===== config.mk =====
export PLATFORM = ihp-sg13g2
export DESIGN_NAME = calc_ctrl_flat
export DESIGN_NICKNAME = d
export VERILOG_FILES = /design/src/rtl/calc_ctrl_if.sv /design/src/rtl/calc_ctrl.sv /design/src/flat_wrapper.sv
export SDC_FILE = /design/constraint.sdc
export NUM_CORES = 1
export LEC_CHECK = 0
export BUFFER_PORTS_ARGS = -buffer_cell sg13g2_buf_2
export CORE_ASPECT_RATIO = 0.7
export CORE_MARGIN = 20
export CORE_UTILIZATION = 50
export CTS_CLUSTER_DIAMETER = 80
export DETAILED_ROUTE_END_ITERATION = 6
export PLACE_DENSITY = 0.74
export RECOVER_POWER = 25
export REMOVE_ABC_BUFFERS = 1
export SLEW_MARGIN = 20
export SYNTH_ARGS = -nofsm -noshare
export SYNTH_HDL_FRONTEND = slang
export SYNTH_SLANG_ARGS = --single-unit
export TNS_END_PERCENT = 5

===== constraint.sdc =====
create_clock -name clk -period 4.5 [get_ports clk]
set_input_delay 0.225 -clock clk [delete_from_list [all_inputs] [get_ports clk]]
set_output_delay 0.225 -clock clk [all_outputs]
set_load 0.02 [all_outputs]

===== src/rtl/calc_ctrl_if.sv =====
// Keypad/button inputs and display/status outputs of the calculator controller.
interface calc_ctrl_if #(
   parameter int WIDTH = 16
);
   logic [3:0]       keypad_input;
   logic             read_input;
   logic             sign_input;
   logic [2:0]       operator_input;
   logic             equal_input;
   logic             clear_input;
   logic             complete;
   logic             busy;
   logic             overflow;
   logic [WIDTH-1:0] display_output;

   // Driver side: debouncers feed inputs, display driver consumes outputs.
   modport master (
      output keypad_input, read_input, sign_input, operator_input, equal_input, clear_input,
      input  complete, busy, overflow, display_output
   );

   // Controller side.
   modport slave (
      input  keypad_input, read_input, sign_input, operator_input, equal_input, clear_input,
      output complete, busy, overflow, display_output
   );
endinterface


===== src/rtl/calc_ctrl.sv =====
// Signed integer keypad calculator controller: decimal operand entry with sign,
// add/sub in one cycle, shift-add multiply, overflow flag and result chaining.
module calc_ctrl #(
   parameter int WIDTH      = 16,
   parameter int MAX_DIGITS = 5
) (
   input logic        clk,
   input logic        RST,
   calc_ctrl_if.slave bus
);
   localparam int CW = $clog2(MAX_DIGITS + 1);
   localparam int IW = $clog2(WIDTH + 1);

   localparam logic [2:0] OP_ADD = 3'b001;
   localparam logic [2:0] OP_SUB = 3'b010;
   localparam logic [2:0] OP_MUL = 3'b100;

   typedef enum logic [1:0] {S_ENTRY_A, S_ENTRY_B, S_COMPUTE, S_DONE} state_t;

   state_t                  state_q, state_d;
   logic [WIDTH-1:0]        a_mag_q, a_mag_d, b_mag_q, b_mag_d;
   logic                    a_sign_q, a_sign_d, b_sign_q, b_sign_d;
   logic [CW-1:0]           a_cnt_q, a_cnt_d, b_cnt_q, b_cnt_d;
   logic                    b_shown_q, b_shown_d;
   logic [2:0]              op_q, op_d;
   logic signed [WIDTH-1:0] result_q, result_d;
   logic                    ovf_q, ovf_d;
   logic [2*WIDTH-1:0]      acc_q, acc_d, mcand_q, mcand_d;
   logic [WIDTH-1:0]        mplier_q, mplier_d;
   logic [IW-1:0]           iter_q, iter_d;
   logic                    prod_neg_q, prod_neg_d;
   logic                    read_prev_q, read_prev_d, sign_prev_q, sign_prev_d;
   logic                    busy_q, busy_d, complete_q, complete_d;

   // Two's-complement operand value from stored magnitude and sign.
   function automatic logic signed [WIDTH-1:0] to_value(input logic [WIDTH-1:0] mag,
                                                        input logic sgn);
      to_value = sgn ? -$signed(mag) : $signed(mag);
   endfunction

   // Unsigned magnitude of a signed operand (most negative value maps to 2^(WIDTH-1)).
   function automatic logic [WIDTH-1:0] abs_u(input logic signed [WIDTH-1:0] v);
      abs_u = v[WIDTH-1] ? $unsigned(-v) : $unsigned(v);
   endfunction

   // Decimal shift-in of one digit, wrapping modulo 2^WIDTH.
   function automatic logic [WIDTH-1:0] shift_digit(input logic [WIDTH-1:0] mag,
                                                    input logic [3:0] dig);
      shift_digit = mag * WIDTH'(10) + WIDTH'(dig);
   endfunction

   logic                      read_rise, sign_rise, digit_ev, op_ok;
   logic signed [WIDTH-1:0]   a_val, b_val, neg_b, sum_val, dif_val;
   logic                      sum_ovf, dif_ovf, prod_ovf;
   logic signed [2*WIDTH-1:0] prod_val;

   assign read_rise = bus.read_input & ~read_prev_q;
   assign sign_rise = bus.sign_input & ~sign_prev_q;
   assign digit_ev  = read_rise && (bus.keypad_input <= 4'd9);
   assign op_ok     = (bus.operator_input == OP_ADD) || (bus.operator_input == OP_SUB) ||
                      (bus.operator_input == OP_MUL);

   assign a_val    = to_value(a_mag_q, a_sign_q);
   assign b_val    = to_value(b_mag_q, b_sign_q);
   assign neg_b    = -b_val;
   assign sum_val  = a_val + b_val;
   assign dif_val  = a_val - b_val;
   assign sum_ovf  = (a_val[WIDTH-1] == b_val[WIDTH-1]) && (sum_val[WIDTH-1] != a_val[WIDTH-1]);
   assign dif_ovf  = (a_val[WIDTH-1] == neg_b[WIDTH-1]) && (dif_val[WIDTH-1] != a_val[WIDTH-1]);
   assign prod_val = prod_neg_q ? -$signed(acc_q) : $signed(acc_q);
   assign prod_ovf = prod_val != {{WIDTH{prod_val[WIDTH-1]}}, prod_val[WIDTH-1:0]};

   // Next-state logic: clear first, then operator over digit, per-state event handling.
   always_comb begin
      state_d     = state_q;
      a_mag_d     = a_mag_q;
      a_sign_d    = a_sign_q;
      a_cnt_d     = a_cnt_q;
      b_mag_d     = b_mag_q;
      b_sign_d    = b_sign_q;
      b_cnt_d     = b_cnt_q;
      b_shown_d   = b_shown_q;
      op_d        = op_q;
      result_d    = result_q;
      ovf_d       = ovf_q;
      acc_d       = acc_q;
      mcand_d     = mcand_q;
      mplier_d    = mplier_q;
      iter_d      = iter_q;
      prod_neg_d  = prod_neg_q;
      read_prev_d = bus.read_input;
      sign_prev_d = bus.sign_input;

      if (bus.clear_input) begin
         state_d    = S_ENTRY_A;
         a_mag_d    = '0;
         a_sign_d   = 1'b0;
         a_cnt_d    = '0;
         b_mag_d    = '0;
         b_sign_d   = 1'b0;
         b_cnt_d    = '0;
         b_shown_d  = 1'b0;
         op_d       = '0;
         result_d   = '0;
         ovf_d      = 1'b0;
         acc_d      = '0;
         mcand_d    = '0;
         mplier_d   = '0;
         iter_d     = '0;
         prod_neg_d = 1'b0;
      end else begin
         unique case (state_q)
            S_ENTRY_A: begin
               if (op_ok) begin
                  op_d      = bus.operator_input;
                  b_mag_d   = '0;
                  b_sign_d  = 1'b0;
                  b_cnt_d   = '0;
                  b_shown_d = 1'b0;
                  state_d   = S_ENTRY_B;
               end else begin
                  if (digit_ev && (a_cnt_q < CW'(MAX_DIGITS))) begin
                     a_mag_d = shift_digit(a_mag_q, bus.keypad_input);
                     a_cnt_d = a_cnt_q + CW'(1);
                  end
                  if (sign_rise) a_sign_d = ~a_sign_q;
               end
            end
            S_ENTRY_B: begin
               if (bus.equal_input) begin
                  acc_d      = '0;
                  mcand_d    = {{WIDTH{1'b0}}, abs_u(a_val)};
                  mplier_d   = abs_u(b_val);
                  iter_d     = '0;
                  prod_neg_d = a_val[WIDTH-1] ^ b_val[WIDTH-1];
                  state_d    = S_COMPUTE;
               end else if (op_ok) begin
                  op_d = bus.operator_input;
               end else begin
                  if (digit_ev) begin
                     b_shown_d = 1'b1;
                     if (b_cnt_q < CW'(MAX_DIGITS)) begin
                        b_mag_d = shift_digit(b_mag_q, bus.keypad_input);
                        b_cnt_d = b_cnt_q + CW'(1);
                     end
                  end
                  if (sign_rise) begin
                     b_shown_d = 1'b1;
                     b_sign_d  = ~b_sign_q;
                  end
               end
            end
            S_COMPUTE: begin
               if (op_q == OP_MUL) begin
                  if (iter_q < IW'(WIDTH)) begin
                     acc_d    = mplier_q[0] ? acc_q + mcand_q : acc_q;
                     mcand_d  = mcand_q << 1;
                     mplier_d = mplier_q >> 1;
                     iter_d   = iter_q + IW'(1);
                  end else begin
                     result_d = prod_val[WIDTH-1:0];
                     ovf_d    = prod_ovf;
                     state_d  = S_DONE;
                  end
               end else if (op_q == OP_SUB) begin
                  result_d = dif_val;
                  ovf_d    = dif_ovf;
                  state_d  = S_DONE;
               end else begin
                  result_d = sum_val;
                  ovf_d    = sum_ovf;
                  state_d  = S_DONE;
               end
            end
            S_DONE: begin
               if (op_ok) begin
                  a_mag_d   = result_q;
                  a_sign_d  = 1'b0;
                  a_cnt_d   = CW'(MAX_DIGITS);
                  op_d      = bus.operator_input;
                  b_mag_d   = '0;
                  b_sign_d  = 1'b0;
                  b_cnt_d   = '0;
                  b_shown_d = 1'b0;
                  state_d   = S_ENTRY_B;
               end else if (digit_ev) begin
                  a_mag_d  = WIDTH'(bus.keypad_input);
                  a_sign_d = 1'b0;
                  a_cnt_d  = CW'(1);
                  state_d  = S_ENTRY_A;
               end
            end
            default: state_d = S_ENTRY_A;
         endcase
      end

      busy_d     = (state_d == S_COMPUTE);
      complete_d = (state_d == S_DONE);
   end

   // State and datapath registers; reset returns every output to zero at once.
   always_ff @(posedge clk or posedge RST) begin
      if (RST) begin
         state_q     <= S_ENTRY_A;
         a_mag_q     <= '0;
         a_sign_q    <= 1'b0;
         a_cnt_q     <= '0;
         b_mag_q     <= '0;
         b_sign_q    <= 1'b0;
         b_cnt_q     <= '0;
         b_shown_q   <= 1'b0;
         op_q        <= '0;
         result_q    <= '0;
         ovf_q       <= 1'b0;
         acc_q       <= '0;
         mcand_q     <= '0;
         mplier_q    <= '0;
         iter_q      <= '0;
         prod_neg_q  <= 1'b0;
         read_prev_q <= 1'b0;
         sign_prev_q <= 1'b0;
         busy_q      <= 1'b0;
         complete_q  <= 1'b0;
      end else begin
         state_q     <= state_d;
         a_mag_q     <= a_mag_d;
         a_sign_q    <= a_sign_d;
         a_cnt_q     <= a_cnt_d;
         b_mag_q     <= b_mag_d;
         b_sign_q    <= b_sign_d;
         b_cnt_q     <= b_cnt_d;
         b_shown_q   <= b_shown_d;
         op_q        <= op_d;
         result_q    <= result_d;
         ovf_q       <= ovf_d;
         acc_q       <= acc_d;
         mcand_q     <= mcand_d;
         mplier_q    <= mplier_d;
         iter_q      <= iter_d;
         prod_neg_q  <= prod_neg_d;
         read_prev_q <= read_prev_d;
         sign_prev_q <= sign_prev_d;
         busy_q      <= busy_d;
         complete_q  <= complete_d;
      end
   end

   // Display selects the operand being entered, or the result once done.
   always_comb begin
      bus.display_output = a_val;
      unique case (state_q)
         S_ENTRY_A: bus.display_output = a_val;
         S_ENTRY_B,
         S_COMPUTE: bus.display_output = b_shown_q ? b_val : a_val;
         S_DONE:    bus.display_output = result_q;
         default:   bus.display_output = a_val;
      endcase
   end

   assign bus.busy     = busy_q;
   assign bus.complete = complete_q;
   assign bus.overflow = complete_q & ovf_q;
endmodule


===== src/flat_wrapper.sv =====
// flat-port wrapper written by rule: the top's interface ports become plain ports
module calc_ctrl_flat 
#(
   parameter int WIDTH      = 16,
   parameter int MAX_DIGITS = 5
)
  (clk, RST, bus_keypad_input, bus_read_input, bus_sign_input, bus_operator_input, bus_equal_input, bus_clear_input, bus_complete, bus_busy, bus_overflow, bus_display_output);
  calc_ctrl_if #(.WIDTH(WIDTH)) bus_i ();
  input logic clk;
  input logic RST;
  input wire logic [$bits(bus_i.keypad_input)-1:0] bus_keypad_input;
  input wire logic [$bits(bus_i.read_input)-1:0] bus_read_input;
  input wire logic [$bits(bus_i.sign_input)-1:0] bus_sign_input;
  input wire logic [$bits(bus_i.operator_input)-1:0] bus_operator_input;
  input wire logic [$bits(bus_i.equal_input)-1:0] bus_equal_input;
  input wire logic [$bits(bus_i.clear_input)-1:0] bus_clear_input;
  output wire logic [$bits(bus_i.complete)-1:0] bus_complete;
  output wire logic [$bits(bus_i.busy)-1:0] bus_busy;
  output wire logic [$bits(bus_i.overflow)-1:0] bus_overflow;
  output wire logic [$bits(bus_i.display_output)-1:0] bus_display_output;
  assign bus_i.keypad_input = bus_keypad_input;
  assign bus_i.read_input = bus_read_input;
  assign bus_i.sign_input = bus_sign_input;
  assign bus_i.operator_input = bus_operator_input;
  assign bus_i.equal_input = bus_equal_input;
  assign bus_i.clear_input = bus_clear_input;
  assign bus_complete = bus_i.complete;
  assign bus_busy = bus_i.busy;
  assign bus_overflow = bus_i.overflow;
  assign bus_display_output = bus_i.display_output;
  calc_ctrl #(.WIDTH(WIDTH), .MAX_DIGITS(MAX_DIGITS)) u_core (.clk(clk), .RST(RST), .bus(bus_i));
endmodule

==> results.json, run 1 <==
{
  "root_buffer": "buf_16",
  "fillCellCount": 2977,
  "die_y_um": 235.3,
  "start_util_pct": 51.77,
  "cp-start-kind": "register",
  "fp.dieArea_sq_um": 75050,
  "cts_tree": "done",
  "antenna_found_initial": 0,
  "path_class": "reg2reg",
  "tns_ps": 0,
  "clk_pin_slew_ps": 20,
  "mostFrequentLayoutCells": "o21ai_1 (281), nand2_1 (226), buf_1 (198), xnor2_1 (168), nor2_1 (165)",
  "slew_headroom_pct": 63.27,
  "p_per_area_nw_per_um2": 199.4,
  "synth_seq_cells": 153,
  "grt_overflow": 0,
  "antenna_cells": 0,
  "syn_to_final_growth_pct": 5.495,
  "drv_fanout": 1,
  "ys_seq_area_share_pct": 27.52,
  "period_share_pct": 71.47,
  "maxCapViolCount": 0,
  "viasPerCell": 6.985,
  "ff2ff_path_depth": 16,
  "grt_max_degree": 17,
  "worstReg2RegEnd": "u_core.a_mag_q[15]",
  "required_ps": 4660,
  "timing.hold.ws_ps": 36.59,
  "layout-drive-gt1-share_pct": 4.121,
  "violations": "fanout limit",
  "cts-htree-levels": 5,
  "outcome": "finished, violations left",
  "routed_wl_mm": 62.41,
  "grt.total_usage_pct": 10.77,
  "worstMarginPinSlew_ps": 921.1,
  "hold_buffers": 1,
  "taps": 0,
  "clockBufferDepth": 3,
  "leakage_nw": 1654,
  "detail-route-antenna-nets": 0,
  "arrival_ps": 3380,
  "grt_setup_unrepaired": "no",
  "row_count": 50,
  "netlist_instances": 2200,
  "synth_ff_type": "dfrbpq_1",
  "ys_types": 34,
  "max_freq_mhz": 310.9,
  "hold_violations": 0,
  "place_congestion": 0.5269,
  "worstHoldStart": "bus_sign_input",
  "holdPathEnd": "u_core.sign_prev_q",
  "setup_viol": 0,
  "ff2ff_setup_slack_ps": 1280,
  "coreArea_sq_um": 52620,
  "final_nets": 2192,
  "yosysWarnings": 1,
  "vias": 15255,
  "layout_commonest_cell": "o21ai_1",
  "drc_errors": 0,
  "grt_pass1_wl_mm": 98.34,
  "drt_pass1_iterations": 5,
  "cp-end-kind": "register",
  "min_period_ps": 3216,
  "fin_skew_ps": 5.511,
  "syn_area_sq_um": 27240,
  "hold_depth": 1,
  "clk_latency_ps": 290,
  "grt_pass1_vias": 15018,
  "r2r_start": "u_core.a_mag_q[4]",
  "cp_max_fo": 8,
  "cts.sinks": 153,
  "irDropWorstVdd_mv": 4.787,
  "port_buffers": 31,
  "power_mw": 5.732,
  "wl_per_cell_um": 28.58,
  "slew_viol_final": 0,
  "dieWidth_um": 319.0,
  "cts_resized": 0,
  "min_path_type": "in2reg",
  "postCtsSetupBuffers": 0,
  "drt_iter0_markers": 1145,
  "io_pins": 32,
  "final_util_pct": 54.62,
  "place_hpwl_mm": 49.02,
  "syn_avg_cell_area_sq_um": 12.38,
  "cts_buffers": 49
}
cells by family after synthesis:
family                 share of synthesized area, %
flip-flops                                    27.52
XOR/XNOR                                      12.36
AND/OR/NAND/NOR                               25.27
multiplexers                                  1.266
AO/OA/AOI/OAI                                 22.65
buffers and inverters                         10.93
worst max-delay path: stages (launching register included):
cell and delay [ps]:
dfrbpq_1 260, buf_1 230, inv_2 80, buf_1 170, nor3_1 280, nand3b_1 140, a221oi_1 70, nand3b_1 140
a221oi_1 390, nor2_1 280, a221oi_1 260, xnor2_1 160, nor2_1 170, nand3_1 150, xnor2_1 130, xnor2_1 120
o21ai_1 80
final cells by class:
class | count | area, sq um | share of cell area (%)
inverter | 91 | 497.1 | 1.730
timing repair buffer | 228 | 1716 | 5.973
sequential | 153 | 7495 | 26.08
clock inverter | 7 | 38.10 | 0.1326
clock buffer | 49 | 2223 | 7.734
multi-input combinational | 1656 | 16770 | 58.35
metal layers:
| layer | vias up | wire length, um | GRT usage [%] | part of all wire (%) |
|---|---|---|---|---|
| Metal2 | 7112 | 27860 | 23.65 | 45 |
| Metal5 | - | 270 | 0.1043 | 0.43 |
| Metal1 | 7517 | - | - | - |
| Metal3 | 599 | 30960 | 19.31 | 50 |
| Metal4 | 27 | 3317 | 0.4442 | 5.3 |
sequential cells by signal, indices dropped and copies added (netlist names):
name,flops
u_core.a_cnt_q,3
u_core.bus.complete,1
u_core.b_cnt_q,3
u_core.result_q,16
u_core.ovf_q,1
u_core.mcand_q,32
u_core.a_mag_q,16
u_core.op_q,3
u_core.b_shown_q,1
u_core.iter_q,5
u_core.b_mag_q,16
u_core.b_sign_q,1
u_core.a_sign_q,1
u_core.bus.busy,1
u_core.mplier_q,16
u_core.acc_q,32
u_core.state_q,2
u_core.sign_prev_q,1
u_core.read_prev_q,1
u_core.prod_neg_q,1
per-stage QoR:
stage                     area [sq um]  instances  setup WS (ps)
after global routing             28740       2184           1064
after CTS                        28750       2184           1395
final                            28740       2184           1284
after global placement           26470       2127           1602
after floorplan                  24760       1900          977.4
after detailed placement         26470       2127           1406
synth_stat cells, types with 3 or more instances:
library cell	count	area (sq um)
nor4_2	4	87.09
nor2_1	165	1198
nand2_1	226	1640
inv_1	90	489.9
buf_4	14	203.2
nand3_1	64	580.6
buf_2	39	353.8
a21oi_2	3	43.55
nand2b_1	44	399.2
a221oi_1	35	508.0
xnor2_1	168	2439
and3_1	13	165.1
xor2_1	64	929.0
and2_1	42	381.0
and4_1	3	43.55
buf_1	239	1735
dfrbpq_1	153	7495
or2_1	17	154.2
a22oi_1	120	1302
nand3b_1	10	127.0
or3_1	30	381.0
buf_8	8	188.7
mux2_1	19	344.7
nor4_1	17	185.1
a21o_1	52	660.4
a21oi_1	122	1107
nor2b_1	48	435.5
nor3_1	67	607.8
or4_1	11	159.7
o21ai_1	281	2549
nand4_1	27	293.9
power breakdown:
part	switching, mW	total, mW	internal (mW)
combinational	0.921	1.47	0.551
clock	0.598	2.18	1.58
sequential	0.103	2.08	1.98
worst max-delay path by stage:
stage	start	to	slack, ps	cells after the start
2_1_floorplan	u_core.op_q[1]	u_core.acc_q[16]	980	8
6_report	u_core.a_mag_q[4]	u_core.a_mag_q[15]	1280	16
3_5_place_dp	u_core.a_mag_q[4]	u_core.a_mag_q[15]	1410	16
5_1_grt	u_core.a_mag_q[4]	u_core.a_mag_q[15]	1060	16
3_3_place_gp	u_core.a_mag_q[3]	u_core.a_mag_q[15]	1600	15
4_1_cts	u_core.a_mag_q[4]	u_core.a_mag_q[15]	1390	16
(Power assumes the default switching activity.)
==> inputs of run 2 (changes only) <==
==> constraint.sdc (replaced) <==
create_clock -name clk -period 3.35 [get_ports clk]
set_input_delay 0.1675 -clock clk [delete_from_list [all_inputs] [get_ports clk]]
set_output_delay 0.1675 -clock clk [all_outputs]
set_load 0.02 [all_outputs]
==> results.json, run 2 (synthesized netlist as in run 1, its figures left out) <==
{
  "outcome": "finished, violations left",
  "violations": "fanout limit",
  "syn_to_final_growth_pct": 6.048,
  "crit_buf_inv": 0,
  "viasPerCell": 7.025,
  "place_congestion": 0.5432,
  "cp-end-kind": "register",
  "fp.dieArea_sq_um": 75050,
  "internal_power_mw": 5.526,
  "worstMarginPinSlew_ps": 773.0,
  "antenna_found_initial": 0,
  "mostFrequentLayoutCells": "o21ai_1 (281), nand2_1 (226), buf_1 (214), xnor2_1 (168), nor2_1 (165)",
  "place_hpwl_mm": 49.67,
  "final_nets": 2211,
  "taps": 0,
  "grt_overflow": 0,
  "hold_violations": 0,
  "root_buffer": "buf_16",
  "grt.total_usage_pct": 10.88,
  "detail-route-antenna-nets": 0,
  "pwr-share-comb_pct": 25.5,
  "placed_cells": 2145,
  "dieWidth_um": 319.0,
  "cts_resized": 0,
  "clockBufferDepth": 3,
  "p_per_area_nw_per_um2": 266.8,
  "path_cells": "or3_1 > o21ai_1 > xnor2_1 > a22oi_1 > o21ai_1 > a22oi_1 > nand3_1 > a22oi_1 > o21ai_1 > nand2_2 > mux2_1 > nand4_1 > a221oi_1 > a22oi_1",
  "layout-drive-gt1-share_pct": 4.176,
  "port_buffers": 31,
  "cts_tree": "done",
  "slew_headroom_pct": 69.17,
  "layout_commonest_cell": "o21ai_1",
  "wl_per_cell_um": 28.61,
  "coreArea_sq_um": 52620,
  "irDropWorstVdd_mv": 5.140,
  "drc_errors": 0,
  "switchingPower_mw": 2.179,
  "grt_pass1_wl_mm": 98.44,
  "io_pins": 32,
  "max_freq_mhz": 328.1,
  "drt-metal2-wl_mm": 27.78,
  "fin_skew_ps": 7.937,
  "wl_metal3_mm": 31.36,
  "period_share_pct": 90.99,
  "cp_max_fo": 8,
  "setup_viol": 0,
  "cp-start-kind": "register",
  "drt_iter0_markers": 1359,
  "row_count": 50,
  "grt_pass1_vias": 15170,
  "maxCapViolCount": 0,
  "vias": 15475,
  "top_regs": "u_core.acc_q x32, u_core.mcand_q x32",
  "required_ps": 3510,
  "wl_metal4_mm": 3.502,
  "cts-htree-levels": 5,
  "start_util_pct": 51.77,
  "arrival_ps": 3210,
  "grt_setup_unrepaired": "no",
  "die_y_um": 235.3,
  "critPathMaxStageDelay_ps": 390,
  "cts.sinks": 153,
  "drv_fanout": 1,
  "drt_pass1_iterations": 5,
  "p_seq_share_pct": 36.3,
  "crit_top_cell": "a22oi_1",
  "clk_pin_slew_ps": 20,
  "path_class": "reg2reg",
  "grt_max_degree": 17,
  "leakage_nw": 1638,
  "critical-path-top-delay-family": "compound AO/OA/AOI/OAI gates",
  "min_path_type": "in2reg",
  "clock_power_share_pct": 38.3,
  "fin_cells": 2203,
  "top_layer": "Metal5",
  "switching_share_pct": 28.28,
  "slew_viol_final": 0,
  "routed_wl_mm": 63.02,
  "cts_buffers": 49,
  "antenna_cells": 0,
  "cp_slowest_cell": "o21ai_1",
  "timing.hold.ws_ps": 79.96,
  "clk_latency_ps": 300,
  "min_period_ps": 3048
}
[run 2: cell count changes in the layout (fill, tap and decap cells not counted)]
cell,change
dlygate4sd3_1,+1
buf_2,+2
buf_1,+16
[run 2: final timing paths]
path	from	end	slack [ps]	cells after the start
max in group asynchronous	RST	u_core.acc_q[5]	2140	5
min reg2reg	u_core.mplier_q[13]	u_core.mplier_q[13]	290	2
min in group asynchronous	RST	u_core.acc_q[0]	350	2
min	bus_keypad_input[0]	u_core.b_mag_q[0]	80	3
max	u_core.a_mag_q[1]	u_core.ovf_q	300	14
max reg2reg	u_core.a_mag_q[1]	u_core.ovf_q	300	14
[run 2: what timing repair did]
action / CTS / global route
setup buffers: 0 / 0
endpoints found under the hold margin: 2 / 0
hold buffers: 2 / 0
[run 2: stage by stage]
stage	area [sq um]	utilization [%]	worst slack (ps)	total power, mW	setup TNS (ps)
6_report	28890	54.90	301.9	7.706	0
5_1_grt	28890	54.90	94.98	7.971	0
4_1_cts	28900	54.92	398.5	7.657	0
3_5_place_dp	26600	50.56	420.2	4.715	0
3_3_place_gp	26600	50.56	544.7	4.680	0
2_1_floorplan	24760	-	-172.6	4.144	-4056
[run 2: power groups by stage]
stage	Sequential (mW)	Clock [mW]	Combinational (mW)
floorplan	2.86	0	1.29
global route	2.81	3.04	2.13
detailed placement	2.81	0	1.91
finish	2.79	2.95	1.96
global placement	2.81	0	1.87
CTS	2.79	2.94	1.92
[run 2: worst reg2reg max path, stage delays in order, from the launching register on]
cell	delay, ps
dfrbpq_1	230
or3_1	290
o21ai_1	260
xnor2_1	320
a22oi_1	150
o21ai_1	200
a22oi_1	220
nand3_1	90
a22oi_1	140
o21ai_1	390
nand2_2	140
mux2_1	160
nand4_1	110
a221oi_1	150
a22oi_1	70
[run 2: layout make-up]
cell class	instances	area, sq um
Clock buffer	49	2223
Fill cell	2991	23730
Inverter	91	497.1
Sequential cell	153	7495
Timing Repair Buffer	247	1867
Clock inverter	7	38.10
Multi-Input combinational cell	1656	16770
[run 2: layer usage]
layer | vias up | global-route usage [%]
Metal2 | 7208 | 23.53
Metal5 | - | 0.1542
Metal1 | 7560 | -
Metal4 | 31 | 0.4269
Metal3 | 676 | 19.75
==> inputs of run 3 (changes only) <==
==> constraint.sdc (replaced) <==
create_clock -name clk -period 3.4 [get_ports clk]
set_input_delay 0.17 -clock clk [delete_from_list [all_inputs] [get_ports clk]]
set_output_delay 0.17 -clock clk [all_outputs]
set_load 0.02 [all_outputs]
==> results.json, run 3 (synthesized netlist as in run 1, its figures left out) <==
{
  "slew_viol_final": 0,
  "final_util_pct": 55.03,
  "cp-end-kind": "register",
  "clk_latency_ps": 300,
  "die_y_um": 235.3,
  "top_regs": "u_core.acc_q x32, u_core.mcand_q x32",
  "cp_max_fo": 8,
  "ff2ff_setup_slack_ps": 300,
  "dieWidth_um": 319.0,
  "cts_resized": 0,
  "fin_cells": 2210,
  "drt_iter0_markers": 1180,
  "antenna_found_initial": 0,
  "cts-htree-levels": 5,
  "fillCellCount": 2931,
  "pwr-share-comb_pct": 25.6,
  "leakage_nw": 1649,
  "hold_violations": 0,
  "drv_fanout": 1,
  "arrival_ps": 3260,
  "grt_max_degree": 17,
  "clock_power_share_pct": 38.0,
  "seq_area_sq_um": 7495,
  "period_share_pct": 91.15,
  "layout-drive-gt1-share_pct": 4.208,
  "min_period_ps": 3099,
  "fp.dieArea_sq_um": 75050,
  "violations": "fanout limit",
  "switching_share_pct": 28.21,
  "mostFrequentLayoutCells": "o21ai_1 (281), nand2_1 (226), buf_1 (220), xnor2_1 (168), nor2_1 (165)",
  "irDropWorstVdd_mv": 11.17,
  "vias": 15312,
  "grt.total_usage_pct": 10.64,
  "required_ps": 3560,
  "grt_pass1_wl_mm": 96.47,
  "cts.sinks": 153,
  "path_class": "reg2reg",
  "cts_buffers": 49,
  "hold_depth": 3,
  "outcome": "finished, violations left",
  "drt_pass1_iterations": 5,
  "max_freq_mhz": 322.7,
  "worstMarginPinSlew_ps": 736.9,
  "drc_errors": 0,
  "taps": 0,
  "grt_pass1_vias": 14856,
  "wl_per_cell_um": 28.07,
  "p_seq_share_pct": 36.4,
  "min_path_type": "in2reg",
  "coreArea_sq_um": 52620,
  "internal_power_mw": 5.448,
  "clockBufferDepth": 3,
  "maxCapViolCount": 0,
  "syn_to_final_growth_pct": 6.294,
  "holdPathEnd": "u_core.b_mag_q[0]",
  "cp-start-kind": "register",
  "port_buffers": 31,
  "multiInputGateArea_sq_um": 16770,
  "layout_commonest_cell": "o21ai_1",
  "detail-route-antenna-nets": 0,
  "io_pins": 32,
  "worstHoldStart": "bus_keypad_input[0]",
  "root_buffer": "buf_16",
  "grt_overflow": 0,
  "place_congestion": 0.5195,
  "place_hpwl_mm": 49.13,
  "clk_pin_slew_ps": 20,
  "slew_headroom_pct": 70.61,
  "switchingPower_mw": 2.142,
  "grt_setup_unrepaired": "no",
  "viasPerCell": 6.929,
  "placed_cells": 2149,
  "r2r_start": "u_core.a_mag_q[3]",
  "cts_tree": "done",
  "start_util_pct": 51.77,
  "worstReg2RegEnd": "u_core.mcand_q[2]",
  "ff2ff_path_depth": 14,
  "row_count": 50,
  "routed_wl_mm": 62.04,
  "p_per_area_nw_per_um2": 262.2,
  "setup_viol": 0,
  "antenna_cells": 0,
  "final_nets": 2218,
  "fin_skew_ps": 9.990
}
run 3: worst max path at each step:
stage | startpoint | endpoint | slack [ps]
after floorplan | u_core.op_q[1] | u_core.acc_q[16] | -120
after CTS | u_core.a_mag_q[3] | bus_display_output[15] | 340
after global routing | u_core.b_mag_q[0] | u_core.ovf_q | 70
final | u_core.a_mag_q[3] | u_core.mcand_q[2] | 300
after detailed placement | u_core.b_mag_q[0] | u_core.ovf_q | 470
after global placement | u_core.a_mag_q[3] | u_core.ovf_q | 560
run 3: layout make-up:
type | count | share of cell area, %
Multi-Input combinational cell | 1656 | 57.91
Clock buffer | 49 | 7.676
Clock inverter | 7 | 0.1316
Sequential cell | 153 | 25.89
Inverter | 91 | 1.717
Timing Repair Buffer | 254 | 6.680
run 3: repair_timing:
action / in CTS / in global routing
hold buffers: 2 / 0
hold endpoints to repair: 2 / 0
setup buffers: 0 / 3
endpoints found under the setup margin: 0 / 1
run 3: power by group through the flow:
| stage | sequential (mW) | combinational (mW) | clock (mW) |
|---|---|---|---|
| global placement | 2.77 | 1.84 | 0 |
| CTS | 2.76 | 1.89 | 2.90 |
| detailed placement | 2.77 | 1.87 | 0 |
| floorplan | 2.81 | 1.27 | 0 |
| global route | 2.77 | 2.10 | 2.99 |
| finish | 2.76 | 1.94 | 2.89 |
run 3: stage by stage:
step | cell area (sq um) | hold WS [ps] | total power, mW | setup WS (ps) | setup TNS, ps
floorplan | 24760 | 202.2 | 4.083 | -122.6 | -2456
global placement | 26650 | 267.5 | 4.613 | 564.8 | 0
detailed placement | 26650 | 269.1 | 4.647 | 467.7 | 0
CTS | 28940 | 59.66 | 7.544 | 343.4 | 0
global route | 28960 | 80.98 | 7.867 | 68.19 | 0
finish | 28960 | 109.5 | 7.591 | 300.9 | 0
run 3: worst max-delay path, cell delays in order (launching register included):
cell and delay [ps]:
dfrbpq_1 190, buf_1 170, nor4_2 280, nand3_1 280
nor3_1 230, nor2b_1 220, nor2b_1 190, nor2b_1 160
nor2_1 60, xnor2_1 250, xnor2_1 300, buf_1 270
nor2b_1 160, xnor2_1 90, o21ai_1 110
run 3: layer usage:
metal   share of wire, %  track usage, %  wire (um)  up-vias
Metal4               5.5          0.4269       3417       34
Metal5              0.64          0.1587        396        -
Metal3                50           19.21      31040      609
Metal1                 -               -          -     7559
Metal2                44           23.16      27190     7110
